$ cat config.mk
export PLATFORM = ihp-sg13g2
export DESIGN_NAME = flaf_mse_monitor
export DESIGN_NICKNAME = d
export VERILOG_FILES = /design/src/rtl/flaf_mse_pkg.sv /design/src/rtl/flaf_mse_sq_stage.sv /design/src/rtl/flaf_mse_monitor.sv
export SDC_FILE = /design/constraint.sdc
export NUM_CORES = 1
export LEC_CHECK = 0
export BUFFER_PORTS_ARGS = -buffer_cell sg13g2_buf_2
export CAP_MARGIN = 20
export CELL_PAD_IN_SITES_DETAIL_PLACEMENT = 1
export CELL_PAD_IN_SITES_GLOBAL_PLACEMENT = 2
export CORE_UTILIZATION = 32
export CTS_CLUSTER_SIZE = 4
export DETAILED_ROUTE_END_ITERATION = 7
export GPL_ROUTABILITY_DRIVEN = 0
export PLACE_DENSITY = 0.78
export SLEW_MARGIN = 20
export SYNTH_ARGS = -nofsm -noshare
export SYNTH_HDL_FRONTEND = slang
export SYNTH_SLANG_ARGS = --single-unit
$ cat constraint.sdc
create_clock -name clk -period 3.38 [get_ports clk]
set_clock_uncertainty 0.1 [all_clocks]
set_input_delay 0.338 -clock clk [delete_from_list [all_inputs] [get_ports clk]]
set_output_delay 0.338 -clock clk [all_outputs]
set_load 0.005 [all_outputs]
$ cat src/rtl/flaf_mse_pkg.sv
// Shared definitions for the MSE learning-curve monitor and the hbotflaf_top benches.
// Holds the FSM state encoding and the accumulator width rule.
package flaf_mse_pkg;

    typedef enum logic [1:0] {
        ST_IDLE  = 2'd0,
        ST_SKIP  = 2'd1,
        ST_ACCUM = 2'd2
    } mse_state_e;

    // A full window of worst-case squares needs WIN_LOG2 guard bits above the square width.
    function automatic int acc_width(input int width, input int win_log2);
        return 2 * width + win_log2;
    endfunction

endpackage

$ cat src/rtl/flaf_mse_sq_stage.sv
// Registered signed squarer: first pipeline stage of the MSE monitor.
// Squares an accepted error sample and flags it valid for one cycle.
module flaf_sq_stage #(
    parameter int WIDTH = 16
) (
    input  logic               clk,
    input  logic               reset,
    input  logic               clear,
    input  logic               accept,
    input  logic               sample_valid,
    input  logic [WIDTH-1:0]   error_in,
    output logic [2*WIDTH-1:0] sq_r,
    output logic               sq_v_r
);

    logic signed [2*WIDTH-1:0] error_ext;
    logic        [2*WIDTH-1:0] sq_d;
    logic        [2*WIDTH-1:0] sq_q;
    logic                      sq_v_d;
    logic                      sq_v_q;

    // Sign-extend before multiplying so the product is evaluated at full 2*WIDTH precision.
    always_comb begin
        error_ext = $signed({{WIDTH{error_in[WIDTH-1]}}, error_in});
        sq_d      = sq_q;
        sq_v_d    = 1'b0;
        if (!clear && accept && sample_valid) begin
            sq_d   = $unsigned(error_ext * error_ext);
            sq_v_d = 1'b1;
        end
    end

    always_ff @(posedge clk) begin
        if (reset) begin
            sq_q   <= '0;
            sq_v_q <= 1'b0;
        end else begin
            sq_q   <= sq_d;
            sq_v_q <= sq_v_d;
        end
    end

    assign sq_r   = sq_q;
    assign sq_v_r = sq_v_q;

endmodule

$ cat src/rtl/flaf_mse_monitor.sv
// Streaming MSE monitor: skips pipeline-fill samples, squares errors and emits
// one window-mean word per 2^WIN_LOG2 squares, plus a saturated Q.QP copy.
module flaf_mse_monitor
    import flaf_mse_pkg::*;
#(
    parameter int WIDTH    = 16,
    parameter int QP       = 12,
    parameter int RET      = 6,
    parameter int WIN_LOG2 = 8
) (
    input  logic               clk,
    input  logic               reset,
    input  logic               run,
    input  logic               sample_valid,
    input  logic [WIDTH-1:0]   error_in,
    output logic [2*WIDTH-1:0] mse_out,
    output logic [WIDTH-1:0]   mse_q,
    output logic               mse_valid,
    output logic [15:0]        win_count
);

    localparam int ACC_W  = acc_width(WIDTH, WIN_LOG2);
    localparam int SKIP_W = (RET > 0) ? $clog2(RET + 1) : 1;
    localparam int CNT_W  = WIN_LOG2 + 1;
    localparam logic [CNT_W-1:0] LAST_CNT = CNT_W'((1 << WIN_LOG2) - 1);

    mse_state_e         state_q, state_d;
    logic [SKIP_W-1:0]  skip_cnt_q, skip_cnt_d;
    logic [CNT_W-1:0]   sample_cnt_q, sample_cnt_d;
    logic [ACC_W-1:0]   acc_q, acc_d;
    logic [2*WIDTH-1:0] mse_out_q, mse_out_d;
    logic [WIDTH-1:0]   mse_sat_q, mse_sat_d;
    logic               mse_valid_q, mse_valid_d;
    logic [15:0]        win_count_q, win_count_d;

    logic [2*WIDTH-1:0] sq_r;
    logic               sq_v_r;
    logic [ACC_W-1:0]   acc_sum;
    logic [2*WIDTH-1:0] mse_new;
    logic [2*WIDTH-1:0] mse_shift;

    flaf_sq_stage #(
        .WIDTH(WIDTH)
    ) u_sq_stage (
        .clk         (clk),
        .reset       (reset),
        .clear       (!run),
        .accept      (state_q == ST_ACCUM),
        .sample_valid(sample_valid),
        .error_in    (error_in),
        .sq_r        (sq_r),
        .sq_v_r      (sq_v_r)
    );

    always_comb begin
        state_d      = state_q;
        skip_cnt_d   = skip_cnt_q;
        sample_cnt_d = sample_cnt_q;
        acc_d        = acc_q;
        mse_out_d    = mse_out_q;
        mse_sat_d    = mse_sat_q;
        mse_valid_d  = 1'b0;
        win_count_d  = win_count_q;

        acc_sum   = acc_q + ACC_W'(sq_r);
        mse_new   = (2*WIDTH)'(acc_sum >> WIN_LOG2);
        mse_shift = mse_new >> QP;

        // Dropping run always wins, even over a window-completing accumulate.
        if (!run) begin
            state_d      = ST_IDLE;
            skip_cnt_d   = '0;
            sample_cnt_d = '0;
            acc_d        = '0;
        end else begin
            case (state_q)
                ST_IDLE: begin
                    if (RET == 0) begin
                        state_d = ST_ACCUM;
                    end else begin
                        state_d    = ST_SKIP;
                        skip_cnt_d = SKIP_W'(RET);
                    end
                end
                ST_SKIP: begin
                    if (sample_valid) begin
                        skip_cnt_d = skip_cnt_q - SKIP_W'(1);
                        if (skip_cnt_q <= SKIP_W'(1)) begin
                            state_d = ST_ACCUM;
                        end
                    end
                end
                ST_ACCUM: begin
                    if (sq_v_r) begin
                        if (sample_cnt_q == LAST_CNT) begin
                            acc_d        = '0;
                            sample_cnt_d = '0;
                            mse_out_d    = mse_new;
                            mse_sat_d    = (|mse_shift[2*WIDTH-1:WIDTH]) ? '1 : mse_shift[WIDTH-1:0];
                            mse_valid_d  = 1'b1;
                            if (win_count_q != 16'hFFFF) begin
                                win_count_d = win_count_q + 16'd1;
                            end
                        end else begin
                            acc_d        = acc_sum;
                            sample_cnt_d = sample_cnt_q + CNT_W'(1);
                        end
                    end
                end
                default: state_d = ST_IDLE;
            endcase
        end
    end

    always_ff @(posedge clk) begin
        if (reset) begin
            state_q      <= ST_IDLE;
            skip_cnt_q   <= '0;
            sample_cnt_q <= '0;
            acc_q        <= '0;
            mse_out_q    <= '0;
            mse_sat_q    <= '0;
            mse_valid_q  <= 1'b0;
            win_count_q  <= '0;
        end else begin
            state_q      <= state_d;
            skip_cnt_q   <= skip_cnt_d;
            sample_cnt_q <= sample_cnt_d;
            acc_q        <= acc_d;
            mse_out_q    <= mse_out_d;
            mse_sat_q    <= mse_sat_d;
            mse_valid_q  <= mse_valid_d;
            win_count_q  <= win_count_d;
        end
    end

    assign mse_out   = mse_out_q;
    assign mse_q     = mse_sat_q;
    assign mse_valid = mse_valid_q;
    assign win_count = win_count_q;

endmodule

After elaboration in Yosys (flattened, before gate mapping)
Index checks and enable logic that the tools add are counted.
W data, S select, Z words.

operators by class
  order comparisons = 1
  divide/modulo/power cells = 0
  bitwise operators = 3
  mux-type cells = 10
  reductions and logical operators = 12
  eq/ne operators = 6
  $add $sub $neg = 4
  $mul = 1
  shift-type cells = 0

operators by type and width
  cell                     count
  $add A40 B32 Y40         1
  $mux W40                 1
  $mul A16 B16 Y32         1
  $add A16 B1 Y16 const B  1
  $mux W16                 1
  $ne A16 B16 Y1 const B   1
  $add A9 B1 Y9 const B    1
  $eq A9 B8 Y1 const B     1
  $mux W9                  1
  $reduce_or A4 Y1         2
  $pmux W2 S3              1
  $pmux W3 S2              1
  $reduce_and A5 Y1        1
  $mux W2                  2
  $ne A2 B2 Y1 const B     2
  $reduce_and A2 Y1        2
  $reduce_and A4 Y1        1
  $le A3 B1 Y1 const B     1
  $mux W3                  1
  $not A1 Y1               3
  $reduce_and A3 Y1        1
  $sub A3 B1 Y3 const B    1
  $eq A2 B1 Y1 const B     1
  $eq A2 B2 Y1 const B     1
  other kinds (5)          7

word-level totals
  input port bits = 20
  logic and storage cells = 47
  bits in latches = 0
  output and inout port bits = 65
  register bits after elaboration = 152
  memories kept = 0
  RAM bits = 0
  ROM bits = 0

Longest topological paths before layout
Gate-level depths: netlist (run 1).

  word-level depth = 4
  mapped depth = 32
  depth with buffers taken out = 22

Modules after synthesis
Synthesis (run 1) repeated with hierarchy kept, for this count alone.

unflattened totals
  cell total of the unflattened synthesis = 3529
  area total of the unflattened synthesis = 41703.5 µm²

modules (own cells, without submodules)
  module            area an instance (µm²)  cells an instance  instances  sequential area each (µm²)
  flaf_sq_stage     28301.5                 2638               1          1518.7
  flaf_mse_monitor  13402.0                 891                1          5829.7

Least setup slack after synthesis (run 1)
Ideal clock, no wire load.

  path type = input-to-reg
  start = input port error_in[11]
  end = register u_sq_stage.sq_q[29], in the netlist u_sq_stage.sq_r[29]
  library setup time = 135 ps
  required time = 3145 ps
  stages on the path = 28
  slack = -162 ps
  arrival time = 3307 ps
  cell sequence = buf_8 -> buf_4 -> buf_2 -> nand4_1 -> o21ai_1 -> buf_1 -> or2_1 -> nor2_1 -> a221oi_1 -> nand3_1 -> xor2_1 -> a21oi_1 -> or3_1 -> buf_8 -> a221oi_1 -> or3_1 -> nand4_1 -> o21ai_1 -> buf_2 -> nand3_1 -> a21oi_2 -> a21oi_2 -> nor3_2 -> o21ai_1 -> a21oi_2 -> nand2_2 -> and2_1 -> nor4_2

on the way
  longest elaborated chain between the ends = 1

ends and longest elaborated chain
  what                    RTL line                 text
  start: declaration      flaf_mse_monitor.sv:15   input logic [WIDTH-1:0] error_in,
  $mul A16 B16 Y32        flaf_mse_sq_stage.sv:28  sq_d = $unsigned(error_ext * error_ext);
  end signal: assignment  flaf_mse_sq_stage.sv:38  sq_q <= sq_d;
  end: declaration        flaf_mse_sq_stage.sv:18  logic [2*WIDTH-1:0] sq_q;

Every way passes these cells.
A chain may end at the register's enable or synchronous reset.

Worst setup path after layout (run 1)
  start = input port error_in[8]
  end = register u_sq_stage.sq_q[29], in the netlist u_sq_stage.sq_r[29]

Same word-level chain as after synthesis.

==> results of run 1 <==
[routing by layer]
| layer | part of all wire | routed length [um] | global-route usage |
|---|---|---|---|
| Metal2 | 0.55 | 58100 | 0.220 |
| Metal3 | 0.42 | 44500 | 0.142 |
| Metal5 | 0 | 0 | 0 |
| Metal4 | 0.023 | 2410 | 0.000519 |
[synth_stat cells, types with 26 or more instances]
| master | count | area share |
|---|---|---|
| nor2_1 | 352 | 0.067 |
| or3_1 | 28 | 0.0093 |
| nor3_1 | 63 | 0.015 |
| nand4_1 | 59 | 0.017 |
| and2_1 | 82 | 0.019 |
| buf_2 | 60 | 0.014 |
| nand2_1 | 357 | 0.067 |
| xnor2_1 | 356 | 0.13 |
| o21ai_1 | 332 | 0.078 |
| nand2b_1 | 53 | 0.013 |
| a221oi_1 | 38 | 0.014 |
| dfrbpq_1 | 150 | 0.19 |
| buf_4 | 44 | 0.017 |
| xor2_1 | 152 | 0.057 |
| a21o_1 | 67 | 0.022 |
| or2_1 | 54 | 0.013 |
| nor4_1 | 26 | 0.0074 |
| a21oi_1 | 283 | 0.067 |
| nor2b_1 | 52 | 0.012 |
| mux2_1 | 28 | 0.013 |
| nand3_1 | 80 | 0.019 |
| inv_1 | 105 | 0.015 |
| buf_1 | 261 | 0.049 |
| a22oi_1 | 99 | 0.028 |
[flip-flops by register name (all words and copies together), names as in the netlist]
register,flops
acc_q,40
mse_out,32
mse_q,16
mse_valid,1
sample_cnt_q,9
skip_cnt_q,3
state_q,2
u_sq_stage.sq_r,30
u_sq_stage.sq_v_r,1
win_count,16
[what timing repair did]
action | 4_1_cts | 5_1_grt
resized for setup | 95 | 219
hold buffers | 0 | 0
pin swaps | 113 | 285
setup endpoints to repair | 23 | 37
setup buffers | 87 | 151
[cells by family (layout without fill, tap and decap cells)]
| family | after synthesis | after routing | synth area share |
|---|---|---|---|
| AO/OA/AOI/OAI | 822 | 822 | 0.211 |
| other | 1 | 150 | 0.000189 |
| multiplexers | 28 | 28 | 0.0132 |
| flip-flops | 150 | 150 | 0.191 |
| XOR/XNOR | 508 | 508 | 0.192 |
| AND/OR/NAND/NOR | 1278 | 1278 | 0.284 |
| buffers and inverters | 491 | 1619 | 0.108 |
[worst register-to-register path, delay by kind of cell (launching register included)]
kind                   cells  stage delay [ns]
AOI/OAI and AO/OA         11             1.12
DFF                        1             0.24
buffers and inverters      3             0.30
and+or+nand+nor           10             1.24
[path summary, 6_finish.rpt]
kind / start / to / cells after the start
min reg2reg: mse_out[3]$_SDFFE_PP0P_ / mse_out[3]$_SDFFE_PP0P_ / 2
max: error_in[8] / u_sq_stage.sq_r[29]$_SDFFE_PP0P_ / 29
min: reset / win_count[3]$_SDFFE_PP0P_ / 2
max reg2reg: acc_q[9]$_SDFFE_PP0P_ / mse_q[9]$_SDFFE_PP0P_ / 24
[per-stage QoR]
stage	setup TNS, ns	util	total power [uW]
finish	-1.38	0.437	15700
global route	-5.30	0.437	16900
CTS	-0.760	0.417	14800
detailed placement	-8.57	0.388	11500
global placement	-7.02	0.388	11300
floorplan	-0.582	-	8200
[final cells by class]
| type | instances | area, um2 | area share |
|---|---|---|---|
| repair buffers | 1453 | 13200 | 0.253 |
| clock buffers | 49 | 2220 | 0.0427 |
| clock inverters | 10 | 54.4 | 0.00105 |
| multi-input cells | 2636 | 27500 | 0.529 |
| flip-flops and latches | 150 | 7350 | 0.141 |
| tie cells | 150 | 1090 | 0.0209 |
| inverters | 107 | 595 | 0.0114 |
[power breakdown]
group / switching, uW / internal, uW
clock: 748 / 2110
sequential: 8.19 / 2420
combinational: 5510 / 4850
total: 6270 / 9380
==> summary.txt, run 1 <==
CP Launch Type: input pin
All-Layer GR Usage: 0.0889
Total die area: 145000 um2
Final wirelength: 105000 um
Sequential share of the synthesized area: 0.191
TritonCTS clock tree: done
Largest net degree at the start of global routing: 17
Commonest cells after routing, fill and taps aside: buf_1 (1068), xnor2_1 (356), o21ai_1 (332), nor2_1 (332), nand2_1 (323)
Area Overhead vs Synth: 35.4%
Largest fanout on the critical path: 7
Initial Util: 0.323
WS Path Type: input pin to flop
Pins Over Slew Limit: 0
Synth cell types: 38
Initial antenna violation count: 0
Buffers on Ports: 84
Final period util: 1.06
Antenna cells: 0
Mapped Avg Cell Area: 11.7 um2
# Taps: 0
RSZ-0062 raised after global routing: true
Commonest non-fill, non-tap cell in the layout: buf_1
Routed via count: 25.2k
Max-fanout violation count: 1
# DRC: 0
Max VDD drop: 32.7 mV
Gate Count Post-Synth: 3278
Ys flop type: dfrbpq_1
FMAX: 0.278 GHz
Status: complete, but fails checks
CP bufs+invs: 7
Crit path top cell by count: o21ai_1
Final Cell Area: 52000 um2
Placed insts: 4276
Failing checks: fanout limit, setup timing
Pre-Repair DR Iteration Count: 5
Pwr Density: 301 nW/um2
YS warnings: 1
Min Clock Period, post-route: 3.60 ns
First-pass GRT wire length: 161000 um
Final HPWL DP: 84200 um
Final layout net count: 4567
Final hold vios: 0
CP max stage cell: o21ai_1
Inserted Clock Buffers: 49
Vias in the first global route: 25.8k
Clock root buffer: buf_16
CTS clock-pin slew for the worst setup and hold paths: 0.02 ns
Initial DRC Count: 1127
Cell Count, Final, Fillers Out: 4555
DR vias/cell: 5.54
Max Cap Viol: 0
Worst setup margin: -0.216 ns
Die H: 381 um
Slew HR: 0.814
Die Width: 381 um
Core ar.: 119000 um2
Synthesized flop and latch total: 150
Mapped Area: 38400 um2
Worst-Skew Late Latency: 0.29 ns
Worst slew pin tran: 0.466 ns
Std cell rows: 91
R2R Setup Slk: 0.22 ns
H-tree depth: 5
Drt wl/cell: 23.1 um
Worst min path class: input pin to flop
Placed Area: 46100 um2
Static Leak: 4.00 uW
# IOs: 85
Total gr overflow: 0
Crit path max-delay family: compound AO/OA/AOI/OAI gates
Arr. time, crit path: 3.66 ns
FILL cells: 9220
CP Capture Type: flop
Worst Hold Slack: 0.131 ns
Placement Setup Slack: -0.679 ns
Clock Tree Buf Depth: 3
CP required: 3.44 ns
Final ANT Viol Nets: 0
Ratio of cells with drive above 1 in the final layout: 0.132
Setup Viol. Count Final: 11
CP max stage delay: 0.21 ns
Clk sinks: 150
(Power assumes the default switching activity.)
==> run 2, diff against run 1 <==
Settings changed: CORE_UTILIZATION 32 to 36, PLACE_DENSITY 0.78 to 0.85.
==> run 2 against run 1 <==
Compared with the run above:
- the flow still finishes with violations (fanout limit, setup timing)
- non-clock buffer count up 30
- combinational power about the same
- core utilization up 5.2 points
- clock-buffer cell count unchanged
- first-iteration DRC count up 15%
- die area down 10%
- sequential cell count unchanged
- via count up 4.2%
- critical path type unchanged
- highest routed layer is now Metal5
==> summary.txt, run 2 (synthesis gave the netlist of run 1 again) <==
Final ANT Viol Nets: 0 (unchanged)
Die H: 362 um (-5.2%)
Ratio of cells with drive above 1 in the final layout: 0.127 (-0.00523)
Max-fanout violation count: 1 (unchanged)
TritonCTS clock tree: done
# IOs: 85 (unchanged)
Worst min path class: input pin to flop
R2R Setup Slk: 0.28 ns (+0.06 ns)
Largest fanout on the critical path: 8 (+1)
Die Width: 362 um (-5.2%)
Inserted Clock Buffers: 49 (unchanged)
Placement Setup Slack: -0.660 ns (+0.0191 ns)
Worst Hold Launch: run
CP max stage cell: xor2_1
Most flop-heavy register: acc_q
Status: complete, but fails checks
Hold Buf Count CTS: 0 (unchanged)
Routed via count: 26.3k (+4.2%)
Min Clock Period, post-route: 3.66 ns (+0.0616 ns)
Setup Viol. Count Final: 12 (+1)
Total gr overflow: 0 (unchanged)
CTS clock-pin slew for the worst setup and hold paths: 0.02 ns (about the same)
# DRC: 0 (unchanged)
Final hold vios: 0 (unchanged)
Buffers on Ports: 84 (unchanged)
Crit path top cell by count: o21ai_1
Metal4 Wirelength: 5540 um (+130%)
Antenna cells: 0 (unchanged)
Hold Path End: sample_cnt_q[8]$_SDFFE_PP0P_
Total die area: 131000 um2 (-10%)
Metal3 WL post-DR: 44900 um (+0.83%)
Failing checks: fanout limit, setup timing
Slew HR: 0.773 (-0.0410)
Pins Over Slew Limit: 0 (unchanged)
CP required: 3.44 ns (about the same)
Arr. time, crit path: 3.72 ns (+0.06 ns)
CP Launch Type: input pin
TNS Setup: -2.29 ns (-0.919 ns)
Pwr Density: 308 nW/um2 (+2.2%)
Drt wl/cell: 24.4 um (+5.8%)
Area Overhead vs Synth: 34.9%
Pre-Repair DR Iteration Count: 5 (unchanged)
Clock root buffer: buf_16
Initial antenna violation count: 0 (unchanged)
Worst slew pin tran: 0.569 ns (+0.103 ns)
Initial Util: 0.362 (+0.0399)
WS Path Type: input pin to flop
Largest net degree at the start of global routing: 17 (unchanged)
Commonest non-fill, non-tap cell in the layout: buf_1
Hold depth: 2 (unchanged)
FILL cells: 8251 (-11%)
RR Endpoint: mse_q[9]$_SDFFE_PP0P_
Max VDD drop: 16.4 mV (-50%)
Final HPWL DP: 84200 um (about the same)
Initial DRC Count: 1295 (+15%)
Worst-Skew Late Latency: 0.29 ns (about the same)
Placed Area: 45900 um2 (-0.55%)
Final layout net count: 4597 (+0.66%)
# Taps: 0 (unchanged)
Total power: 15900 uW (+1.8%)
Final Cell Area: 51800 um2 (-0.41%)
Reg2reg start: acc_q[0]$_SDFFE_PP0P_
Core ar.: 106000 um2 (-11%)
Worst Hold Slack: 0.170 ns (+0.0398 ns)
All-Layer GR Usage: 0.104 (+0.0151)
Clock Tree Buf Depth: 3 (unchanged)
Final wirelength: 112000 um (+6.5%)
R2R cell count: 24 (unchanged)
H-tree depth: 5 (unchanged)
Static Leak: 3.15 uW (-21%)
Max Cap Viol: 0 (unchanged)
Clk sinks: 150 (unchanged)
FMAX: 0.273 GHz (-1.7%)
Std cell rows: 86 (-5.5%)
CP max stage delay: 0.23 ns (+0.02 ns)
CP Capture Type: flop
First-pass GRT wire length: 169000 um (+5.0%)
RSZ-0062 raised after global routing: true
Vias in the first global route: 26.5k (+2.7%)
Final period util: 1.08 (+0.0182)
Commonest cells after routing, fill and taps aside: buf_1 (1121), xnor2_1 (356), o21ai_1 (332)
Worst setup margin: -0.277 ns (-0.0616 ns)
DR vias/cell: 5.73 (+3.5%)
Largest register FFs: 40 (unchanged)
Wl on Metal2: 61300 um (+5.5%)
==> run 2: cell types whose count changed in the layout (fill, tap and decap cells not counted), sizes merged <==
cell,delta
buf,+30
==> run 2: per-stage QoR <==
stage,cells,utilization
CTS,4522,0.477
global route,4585,0.489
global placement,4285,0.433
finish,4585,0.489
detailed placement,4285,0.433
floorplan,3427,-
==> run 2: layer usage <==
metal / vias up / track usage / share of wire
Metal1: 13500 / - / -
Metal2: 12000 / 0.269 / 0.55
Metal3: 743 / 0.156 / 0.40
Metal4: 22 / 0.00232 / 0.050
Metal5: - / 0 / 0.0011
==> run 2: area by class of cell <==
| type | instances | area (um2) | area share |
|---|---|---|---|
| Multi-Input combinational cell | 2636 | 27600 | 0.532 |
| Timing Repair Buffer | 1483 | 12900 | 0.249 |
| Sequential cell | 150 | 7350 | 0.142 |
| Clock buffer | 49 | 2220 | 0.0429 |
| Tie cell | 150 | 1090 | 0.0210 |
| Inverter | 107 | 597 | 0.0115 |
| Clock inverter | 10 | 54.4 | 0.00105 |
==> run 2: worst max path at each step <==
stage | start | to | slack [ns] | depth (start not counted)
after floorplan | error_in[2] | u_sq_stage.sq_r[29]$_SDFFE_PP0P_ | -0.11 | 26
after global placement | error_in[8] | u_sq_stage.sq_r[27]$_SDFFE_PP0P_ | -0.55 | 27
after detailed placement | error_in[11] | u_sq_stage.sq_r[30]$_SDFFE_PP0P_ | -0.66 | 25
after CTS | error_in[3] | u_sq_stage.sq_r[27]$_SDFFE_PP0P_ | -0.08 | 30
after global routing | error_in[8] | u_sq_stage.sq_r[30]$_SDFFE_PP0P_ | -0.51 | 29
final | error_in[8] | u_sq_stage.sq_r[30]$_SDFFE_PP0P_ | -0.28 | 29
==> run 2: worst max-delay path: cells and delay by family <==
family                 cells  cell delay, ns
AO/OA/AOI/OAI             11            1.20
XOR/XNOR                   6            1.02
buffers and inverters      8            0.82
AND/OR/NAND/NOR            4            0.34
==> run 2: repair_timing <==
item / CTS / global route
pin swaps: 212 / 229
setup buffers: 181 / 82
setup endpoints to repair: 19 / 38
gates resized for setup: 187 / 155
==> run 2: where the power goes <==
group          internal (uW)  switching [uW]
registers               2420            8.41
logic                   5020            5620
clock network           2110             752
==> run 3, diff against run 2 <==
==> constraint.sdc (replaced) <==
create_clock -name clk -period 3.38 [get_ports clk]
set_clock_uncertainty 0.1 [all_clocks]
set_input_delay 0.507 -clock clk [delete_from_list [all_inputs] [get_ports clk]]
set_output_delay 0.507 -clock clk [all_outputs]
set_load 0.005 [all_outputs]
==> run 3 against run 2 <==
Compared with the run above:
- register-to-register slack worse by 0.04 ns
- worst hold slack better by 0.023 ns
- global-route usage about the same
- largest cell class unchanged
- combinational power hardly changed
- the flow still finishes with violations (fanout limit, setup timing)
- total power decreased by 0.68%
- sequential cell count did not move
- die area stayed put
- non-clock buffer count decreased by 1
- largest power group unchanged
==> summary.txt, run 3 (synthesis gave the netlist of run 1 again) <==
Status: complete, but fails checks
Failing checks: fanout limit, setup timing
Max-fanout violation count: 1 (unchanged)
Final hold vios: 0 (unchanged)
Total gr overflow: 0 (unchanged)
Commonest non-fill, non-tap cell in the layout: buf_1
TritonCTS clock tree: done
Pwr Density: 304 nW/um2 (-1.2%)
Cell Count, Final, Fillers Out: 4584 (-0.022%)
All-Layer GR Usage: 0.104 (about the same)
Largest fanout on the critical path: 7 (-1)
Multi-input logic area: 27500 um2 (-0.19%)
Drt wl/cell: 24.4 um (+0.13%)
Top Metal Used: Metal5
Antenna cells: 0 (unchanged)
Largest net degree at the start of global routing: 17 (unchanged)
First-pass GRT wire length: 169000 um (-0.11%)
Switch share: 0.406 (+0.00517)
Crit path top cell by count: buf_1
Placed Area: 46100 um2 (+0.57%)
Total die area: 131000 um2 (unchanged)
Clock power frac: 0.180 (about the same)
Total power: 15800 uW (-0.68%)
Vias in the first global route: 26.3k (-0.91%)
# Taps: 0 (unchanged)
Final layout net count: 4596 (-0.022%)
DR vias/cell: 5.76 (+0.53%)
Clock Tree Buf Depth: 3 (unchanged)
Pins Over Slew Limit: 0 (unchanged)
Internal: 9400 uW (-1.5%)
Worst min path class: flop to flop
Part of the power in registers: 0.154 (about the same)
Commonest cells after routing, fill and taps aside: buf_1 (1108), xnor2_1 (356), o21ai_1 (332)
CP Launch Type: input pin
Placed insts: 4288 (+0.070%)
Initial antenna violation count: 0 (unchanged)
Static Leak: 3.13 uW (-0.46%)
Die Width: 362 um (unchanged)
WS Path Type: input pin to flop
Clk sinks: 150 (unchanged)
CP max stage delay: 0.17 ns (-0.06 ns)
Final wirelength: 112000 um (+0.11%)
Worst-Skew Late Latency: 0.29 ns (about the same)
Slew HR: 0.799 (+0.0260)
H-tree depth: 5 (unchanged)
# DRC: 0 (unchanged)
Arr. time, crit path: 3.90 ns (+0.18 ns)
CP required: 3.44 ns (about the same)
Gate power share: 0.666 (-0.002)
Placement Setup Slack: -0.776 ns (-0.117 ns)
Min Clock Period, post-route: 3.84 ns (+0.182 ns)
Clock root buffer: buf_16
Metal4 Wirelength: 5040 um (-9.0%)
Core ar.: 106000 um2 (unchanged)
FMAX: 0.260 GHz (-4.7%)
Initial Util: 0.362 (unchanged)
Most flop-heavy register: acc_q
CP Capture Type: flop
CTS clock-pin slew for the worst setup and hold paths: 0.02 ns (about the same)
Sequential cell area: 7350 um2 (unchanged)
Pre-Repair DR Iteration Count: 5 (unchanged)
Area Overhead vs Synth: 35.5%
Ratio of cells with drive above 1 in the final layout: 0.128 (+0.00112)
Initial DRC Count: 1546 (+19%)
Buffers on Ports: 84 (unchanged)
CP max stage cell: nand4_1
Die H: 362 um (unchanged)
# IOs: 85 (unchanged)
Final period util: 1.14 (+0.0539)
Wl on Metal2: 62000 um (+1.1%)
Final HPWL DP: 84500 um (+0.37%)
Max Cap Viol: 0 (unchanged)
Max VDD drop: 16.5 mV (+0.56%)
Routed via count: 26.4k (+0.51%)
Net switching power figure: 6420 uW (+0.60%)
Final ANT Viol Nets: 0 (unchanged)
Largest register FFs: 40 (unchanged)
Std cell rows: 86 (unchanged)
Worst setup margin: -0.460 ns (-0.182 ns)
Final Cell Area: 52100 um2 (+0.48%)
TNS Setup: -5.00 ns (-2.70 ns)
RSZ-0062 raised after global routing: true
Worst slew pin tran: 0.504 ns (-0.0652 ns)
Metal3 WL post-DR: 44800 um (-0.11%)
FILL cells: 8307 (+0.68%)
Inserted Clock Buffers: 49 (unchanged)
Setup Viol. Count Final: 16 (+4)
-- run 3: cell count changes in the layout (fill, tap and decap cells not counted), sizes merged --
cell  previous run  this run
buf           1532      1531
-- run 3: metrics by stage --
step                hold slack, ns   util
floorplan                    0.174      -
CTS                          0.198  0.480
global route                 0.212  0.491
global placement             0.186  0.435
finish                       0.194  0.491
detailed placement           0.192  0.436
-- run 3: timing repair --
action	in CTS	in global routing
setup endpoints to repair	16	39
gates resized for setup	185	131
hold buffers	0	0
setup buffers	180	81
pin swaps	241	184
-- run 3: path summary, 6_finish.rpt --
kind,start,end,slack (ns),cells after the start
max reg2reg,acc_q[1]$_SDFFE_PP0P_,mse_q[3]$_SDFFE_PP0P_,0.24,24
min reg2reg,mse_out[18]$_SDFFE_PP0P_,mse_out[18]$_SDFFE_PP0P_,0.19,2
max,error_in[10],u_sq_stage.sq_r[25]$_SDFFE_PP0P_,-0.46,32
min,mse_out[18]$_SDFFE_PP0P_,mse_out[18]$_SDFFE_PP0P_,0.19,2
-- run 3: cell type report --
type / instances / share of cell area
Multi-Input combinational cell: 2636 / 0.529
Inverter: 107 / 0.0115
Clock inverter: 10 / 0.00105
Sequential cell: 150 / 0.141
Clock buffer: 49 / 0.0427
Timing Repair Buffer: 1482 / 0.254
Tie cell: 150 / 0.0209
-- run 3: power by group through the flow --
stage	Sequential, uW	Clock [uW]	Combinational [uW]
6_report	2430	2860	10500
3_3_place_gp	2450	0	8640
5_1_grt	2430	2960	11700
2_1_floorplan	2440	0	5760
3_5_place_dp	2450	0	8980
4_1_cts	2430	2880	9780
-- run 3: routing by layer --
metal   vias to the layer above  track usage
Metal1                    13500            -
Metal2                    12200        0.268
Metal3                      735        0.155
Metal4                       15      0.00393
Metal5                        -            0
-- run 3: critical path: cells and delay by family --
family / cells / cell delay (ns)
XOR/XNOR: 2 / 0.23
buffers and inverters: 11 / 1.04
AO/OA/AOI/OAI: 10 / 1.06
AND/OR/NAND/NOR: 9 / 1.04
